### config.mk
export PLATFORM = asap7
export DESIGN_NAME = gshare_predictor
export DESIGN_NICKNAME = d
export VERILOG_FILES = /design/src/rtl/gshare_predictor.sv
export SDC_FILE = /design/constraint.sdc
export NUM_CORES = 2
export LEC_CHECK = 0
export BUFFER_PORTS_ARGS = -buffer_cell BUFx2_ASAP7_75t_R
export CAP_MARGIN = 20
export CORE_AREA = 1 1 56.2 56.4
export CORNER = BC
export CTS_CLUSTER_DIAMETER = 10
export DETAILED_ROUTE_END_ITERATION = 10
export DIE_AREA = 0 0 57.2 57.4
export PLACE_DENSITY = 0.94
export SYNTH_ARGS = -nofsm -noshare
export SYNTH_HDL_FRONTEND = slang
export SYNTH_SLANG_ARGS = --single-unit
### constraint.sdc
# times in ps, capacitances in fF
create_clock -name clk -period 750 [get_ports clk]
set_clock_uncertainty 20 [all_clocks]
set_input_delay 150 -clock clk [delete_from_list [all_inputs] [get_ports clk]]
set_output_delay 150 -clock clk [all_outputs]
set_load 5 [all_outputs]
### src/rtl/gshare_predictor.sv
// Gshare direction predictor: speculative global history XOR PC selects a
// saturating counter; a sweep after reset initialises the counter table.
module gshare_predictor #(
    parameter int XLEN      = 32,
    parameter int HIST_BITS = 10,
    parameter int CTR_BITS  = 2,
    parameter int PC_LSB    = 2
) (
    input  logic                 clk,
    input  logic                 reset,
    input  logic                 pred_req,
    input  logic [XLEN-1:0]      pred_pc,
    input  logic                 pred_is_branch,
    output logic                 pred_taken,
    output logic [HIST_BITS-1:0] pred_hist,
    output logic                 ready,
    input  logic                 upd_valid,
    input  logic [XLEN-1:0]      upd_pc,
    input  logic [HIST_BITS-1:0] upd_hist,
    input  logic                 upd_taken,
    input  logic                 upd_mispredict,
    output logic                 dbg_state
);

    localparam int DEPTH = 1 << HIST_BITS;

    localparam logic [HIST_BITS-1:0] SWEEP_ONE  = HIST_BITS'(1);
    localparam logic [HIST_BITS-1:0] SWEEP_LAST = '1;
    localparam logic [CTR_BITS-1:0]  CTR_ONE    = CTR_BITS'(1);
    localparam logic [CTR_BITS-1:0]  CTR_ZERO   = '0;
    localparam logic [CTR_BITS-1:0]  CTR_MAX    = '1;
    // Weakly not-taken: just below the taken threshold (0 for 1-bit counters).
    localparam logic [CTR_BITS-1:0]  CTR_INIT   = CTR_BITS'((1 << (CTR_BITS - 1)) - 1);

    typedef enum logic [0:0] {
        ST_INIT = 1'b0,
        ST_RUN  = 1'b1
    } state_t;

    // Handshake: a fetch slot is consumed whenever pred_req is high; there is
    // no back-pressure. ready is a level status, low only while the table
    // sweep runs; predictions are forced not-taken and commits ignored then.

    state_t                 state_q, state_d;
    logic [HIST_BITS-1:0]   sweep_q, sweep_d;
    logic                   ready_q, ready_d;
    logic [HIST_BITS-1:0]   spec_hist_q, spec_hist_d;

    logic [CTR_BITS-1:0]    ctr_mem [DEPTH];

    logic [HIST_BITS-1:0]   idx_rd;
    logic [HIST_BITS-1:0]   idx_wr;
    logic [CTR_BITS-1:0]    rd_ctr;
    logic [CTR_BITS-1:0]    upd_ctr_cur;
    logic [CTR_BITS-1:0]    upd_ctr_next;

    logic                   tbl_we;
    logic [HIST_BITS-1:0]   tbl_waddr;
    logic [CTR_BITS-1:0]    tbl_wdata;

    logic                   unused_pc_bits;

    assign idx_rd = spec_hist_q ^ pred_pc[PC_LSB +: HIST_BITS];
    assign idx_wr = upd_hist ^ upd_pc[PC_LSB +: HIST_BITS];

    assign rd_ctr      = ctr_mem[idx_rd];
    assign upd_ctr_cur = ctr_mem[idx_wr];

    assign pred_taken = ready_q & rd_ctr[CTR_BITS-1];
    assign pred_hist  = spec_hist_q;
    assign ready      = ready_q;
    assign dbg_state  = (state_q == ST_RUN);

    // Only the index slice of each PC matters.
    assign unused_pc_bits = ^{pred_pc, upd_pc};

    always_comb begin
        state_d = state_q;
        sweep_d = sweep_q;
        ready_d = ready_q;
        case (state_q)
            ST_INIT: begin
                sweep_d = sweep_q + SWEEP_ONE;
                if (sweep_q == SWEEP_LAST) begin
                    state_d = ST_RUN;
                    ready_d = 1'b1;
                end
            end
            ST_RUN: begin
                ready_d = 1'b1;
            end
            default: begin
                state_d = ST_INIT;
                sweep_d = '0;
                ready_d = 1'b0;
            end
        endcase
    end

    // A committed mispredict flushes the fetch slot, so repair wins over the shift.
    always_comb begin
        spec_hist_d = spec_hist_q;
        if (ready_q) begin
            if (upd_valid && upd_mispredict) begin
                spec_hist_d = {upd_hist[HIST_BITS-2:0], upd_taken};
            end else if (pred_req && pred_is_branch) begin
                spec_hist_d = {spec_hist_q[HIST_BITS-2:0], pred_taken};
            end
        end
    end

    always_comb begin
        upd_ctr_next = upd_ctr_cur;
        if (upd_taken) begin
            if (upd_ctr_cur != CTR_MAX) begin
                upd_ctr_next = upd_ctr_cur + CTR_ONE;
            end
        end else begin
            if (upd_ctr_cur != CTR_ZERO) begin
                upd_ctr_next = upd_ctr_cur - CTR_ONE;
            end
        end
    end

    always_comb begin
        tbl_we    = 1'b0;
        tbl_waddr = sweep_q;
        tbl_wdata = CTR_INIT;
        if (state_q == ST_INIT) begin
            tbl_we = 1'b1;
        end else if (upd_valid) begin
            tbl_we    = 1'b1;
            tbl_waddr = idx_wr;
            tbl_wdata = upd_ctr_next;
        end
    end

    always_ff @(posedge clk or negedge reset) begin
        if (!reset) begin
            state_q     <= ST_INIT;
            sweep_q     <= '0;
            ready_q     <= 1'b0;
            spec_hist_q <= '0;
        end else begin
            state_q     <= state_d;
            sweep_q     <= sweep_d;
            ready_q     <= ready_d;
            spec_hist_q <= spec_hist_d;
        end
    end

    // The table has no reset; the sweep is its only initialisation.
    always_ff @(posedge clk) begin
        if (tbl_we) begin
            ctr_mem[tbl_waddr] <= tbl_wdata;
        end
    end

endmodule

Yosys cells after proc, flatten, opt, wreduce, memory -nomap -nowiden
Memories as Yosys holds them, arrays and structs flattened.
Cells that the tools add are included.
- reductions and logical operators: 5
- bitwise gates (word level): 4
- multiplexer cells: 17
- equality and inequality tests: 3
- add/sub/neg operators: 3
- operators by type and width (kind ; count):
    $mux 10 ; 4
    $xor 10x10->10 ; 2
    $add 10x1->10 const B ; 1
    $eq 10x10->1 const B ; 1
    $mux 2 ; 5
    $mux 1 ; 7
    $ne 2x2->1 const B ; 2
    $reduce_bool 2->1 ; 2
    $add 2x1->2 const B ; 1
    $logic_and 1x1->1 ; 2
    $pmux 1 s2 ; 1
    $reduce_and 2->1 ; 1
    $sub 2x1->2 const B ; 1
    $and 1x1->1 ; 1
    $not 1->1 ; 1
- memory bits (writable): 2048
- input port bits: 81
- register bits: 22
- memories: 1
- word-level logic and storage cells: 37
- output and inout bits: 13
- memory list (memory ; words ; width ; rd ports ; clocked after memory_dff ; write ports ; line ; text):
    ctr_mem ; 1024 ; 2 ; 2 ; 0 ; 1 ; 49 ; logic [CTR_BITS-1:0] ctr_mem [DEPTH];

Depth between registers and ports, before layout
An unclocked memory read counts as a cell.
- word-level depth: 7
- mapped depth: 18
- depth with buffers taken out: 11

Worst setup path before layout
OpenSTA, ideal clock, no wires.
- path type: in2out
- start point: input port pred_pc[2]
- end point: output port pred_taken
- slack: 164.8 ps
- buffers on the path: 3
- arrival: 415.2 ps
- stages on the path: 12
- required time: 580.0 ps
- cell sequence: XNOR2x2 BUFx2 BUFx2 BUFx2 OA211x2 OR3x1 AO33x2 NOR2x1 OA21x2 AO221x1 AO22x1 NOR3x1
- word-level cells in the longest chain between the ends: 3
- RTL lines (item ; line ; text):
    from (decl) ; 12 ; input logic [XLEN-1:0] pred_pc,
    $xor 10x10->10 ; 63 ; assign idx_rd = spec_hist_q ^ pred_pc[PC_LSB +: HIST_BITS];
    $mem_v2 1024x2 ; - ;
    $and 1x1->1 ; 69 ; assign pred_taken = ready_q & rd_ctr[CTR_BITS-1];
    to (decl) ; 14 ; output logic pred_taken,
No other way between the ends.

Final worst setup path
Same ends and word-level chain as after synthesis.

==> results.yml <==
run_status:
  status: "complete, but fails checks"
  violations: "slew limit"
logic_synthesis:
  ys.flop_type: "DFFHQNx1"
  synth_top_cell_area_share: 0.3035
  synth.distinct_cells: 33
  synthArstFlopShare: 0.01063
  syn_area_per_cell_sq_um: 0.1153
  synth_most_common_cell: "NAND2x1"
  ys_ff_latch: 2070
  ys_seq_area_frac: 0.3077
  syn_area_sq_um: 1968
  syn_inst: 17080
  synth_top_area_cell: "DFFHQNx1"
  synth_common_cells: "NAND2x1, OA21x2, DFFHQNx1"
  ys_warn_count: 1
  synthTopCellsByArea: "DFFHQNx1, NAND2x1, OA21x2"
global_routing:
  grt_pass1_wl_microns: 77800
  grt.total_usage: 0.1848
  overflow: 0
  grt_max_degree: 141
  grt_pass1_vias: 138300
setup_path:
  cp-end-kind: "primary output"
  critPathMaxFanout: 60
  r2r_start: "dbg_state"
  critPathKind: "input pin to primary output"
  crit_arrival_ps: 541
  startpoint_type: "input pin"
  critical_path.startpoint: "pred_pc[2]"
  critical_path_required_ps: 580
power_and_ir_drop:
  pwr-share-comb: 0.227
  swShare: 0.3135
  intPower_mw: 7.293
  pwr-share-clk: 0.385
  power_leakage_nw: 1508
  p_per_area_nw_per_um2: 5341
  seq_power_share: 0.388
  peakVddDrop_v: 0.003737
  switching_power_mw: 3.331
floorplanning:
  core_area_sq_um: 3037
  die_h_microns: 57.40
  ios: 94
  dieWidth_microns: 57.20
  rows: 204
  start_util: 0.6480
  die-area_sq_um: 3283
sta:
  tightest_slew_ps: 388.6
  period_needed_ps: 710.9
  relSlewSlack: -0.2145
  rsz0062_at_grt: "false"
  tns_ps: 0
  finalSetupViolCount: 0
  maxSlewViolCount: 311
  period_share: 0.9479
  finalHoldViolations: 0
  fmax_mhz: 1407
detailed_routing:
  wl_m4_microns: 11360
  wl_microns: 53160
  ant_nets: 0
  via_count: 158100
  route.detailed.drc: 0
  post_drt_wl_per_cell_microns: 3.173
  drtIter0Drc: 5148
  wl_m2_microns: 13870
  dr_wl_m3_microns: 25270
  drtPass1Iterations: 7
  viasPerCell: 9.435
clocking:
  clk_latency_ps: 98
  hold_buffers: 0
  post-cts-setup-buffers: 0
  cts_sinks: 2070
  cts_root_buffer: "BUFx16f"
  cts_resized: 0
  h-tree-depth: 3
  clk_pin_slew_ps: 16
  clockBufferDepth: 3
  cts_inserted_buffers: 110
  cts_tree: "done"
layout:
  drive_above_1_share: 0.4261
  multiInputGateArea_sq_um: 1192
  regArea_sq_um: 605.5
  fill_cells: 13280
  final_cells: 16750
  synthToLayoutAreaGrowth_pct: 1.087
  design_area_sq_um: 1989
  nNetsFinal: 16130
  antenna_cells: 0
place:
  port_buffers: 49
  dp_hpwl_microns: 31960
  gp_congestion: 0.6142
  dpl_cell_area_sq_um: 1922
  place_inst: 16550
run:
  drv_cap: 0
worst_hold_path:
  worstHoldStart: "ctr_mem[38][0]"
  min_path_type: "flip-flop to flip-flop"
[worst paths after layout]
path	endpoint	slack (ps)	depth (start not counted)
worst max-delay path	pred_taken	39	13
worst min-delay path	ctr_mem[38][0]	25	2
worst max register to register	ctr_mem[46][0]	177	7
worst min register to register	ctr_mem[38][0]	25	2
max in group asynchronous	sweep_q[3]	636	1
min in group asynchronous	pred_hist[3]	44	1
[cells by family (layout without fill, tap and decap cells)]
| logic type | Yosys count | after routing | share of synthesized area |
|---|---|---|---|
| and+or+nand+nor | 6123 | 6123 | 0.2724 |
| AOI/OAI and AO/OA | 6097 | 6097 | 0.3290 |
| buffers and inverters | 2743 | 1787 | 0.08753 |
| DFF | 2070 | 2070 | 0.3077 |
| xor gates and xnor gates | 40 | 40 | 0.003260 |
| adders and majority gates | 1 | 1 | 0.00006668 |
| other | 1 | 22 | 0.00002223 |
[cell type report]
type	instances	share of cell area
multi-input cells	12260	0.5994
flip-flops and latches	2070	0.3044
repair buffers	535	0.02968
clock buffers	159	0.02956
inverters	1047	0.02302
well taps	614	0.009000
clock inverters	46	0.004463
tie cells	22	0.0004837
[worst max-delay path, cell delays in order]
cell     delay [ps]
BUFx2            11
XNOR2x2          31
BUFx6f           19
BUFx6f           23
OA211x2          55
OR3x1            23
AO33x2           31
OAI21x1          10
OA21x2           24
AO221x1          32
AO22x1           26
NOR3x1           14
BUFx2            22
[cell usage in the layout, fill, tap and decap left out, drive strengths merged]
| cell | n |
|---|---|
| AO31 | 2 |
| OA211 | 1545 |
| AOI21 | 23 |
| AO33 | 101 |
| NAND3 | 3 |
| AOI22 | 1 |
| XNOR2 | 22 |
| NOR3 | 1 |
| OR2 | 1033 |
| OA21 | 3076 |
| MAJ | 1 |
| CKINVDC | 17 |
| AO221 | 1 |
| AND3 | 89 |
| OAI21 | 17 |
| XOR2 | 18 |
| BUF | 694 |
| INV | 1076 |
| DFFHQN | 2048 |
| DFFASRHQN | 22 |
| TIEHI | 22 |
| OA33 | 285 |
| AO32 | 3 |
| OR3 | 1289 |
| AND2 | 19 |
| OR4 | 5 |
| AO21 | 1042 |
| AO22 | 1 |
| NAND2 | 3673 |
| NOR2 | 11 |
[power groups by stage]
stage	Sequential (mW)	Combinational, mW	Clock (mW)
floorplan	4.28	2.04	0
global placement	4.28	2.32	0
detailed placement	4.28	2.32	0
CTS	4.13	2.33	4.05
global route	4.12	2.43	4.16
finish	4.13	2.41	4.09
[metal layers]
metal | global-route usage | vias up | share of wire
M7 | 0.001474 | - | 0.00092
M6 | 0.001496 | 16 | 0.0037
M5 | 0.04975 | 132 | 0.045
M4 | 0.07854 | 1735 | 0.21
M3 | 0.3781 | 16890 | 0.48
M2 | 0.3955 | 82600 | 0.26
M1 | - | 56700 | -
[flip-flops by register name (all words and copies together), names as in the netlist]
name / count
pred_hist: 10
sweep_q: 10
ready: 1
dbg_state: 1
ctr_mem: 2048
[through the flow]
stage	utilization	total power, mW	setup slack, ps	hold slack (ps)
2_1_floorplan	-	6.318	164.8	23.33
3_3_place_gp	0.6328	6.606	44.47	24.78
3_5_place_dp	0.6328	6.608	45.82	24.72
4_1_cts	0.6551	10.52	50.54	25.32
5_1_grt	0.6551	10.72	33.45	25.51
6_report	0.6551	10.63	39.06	25.08
Note: power is estimated with default switching activity, not from simulation.
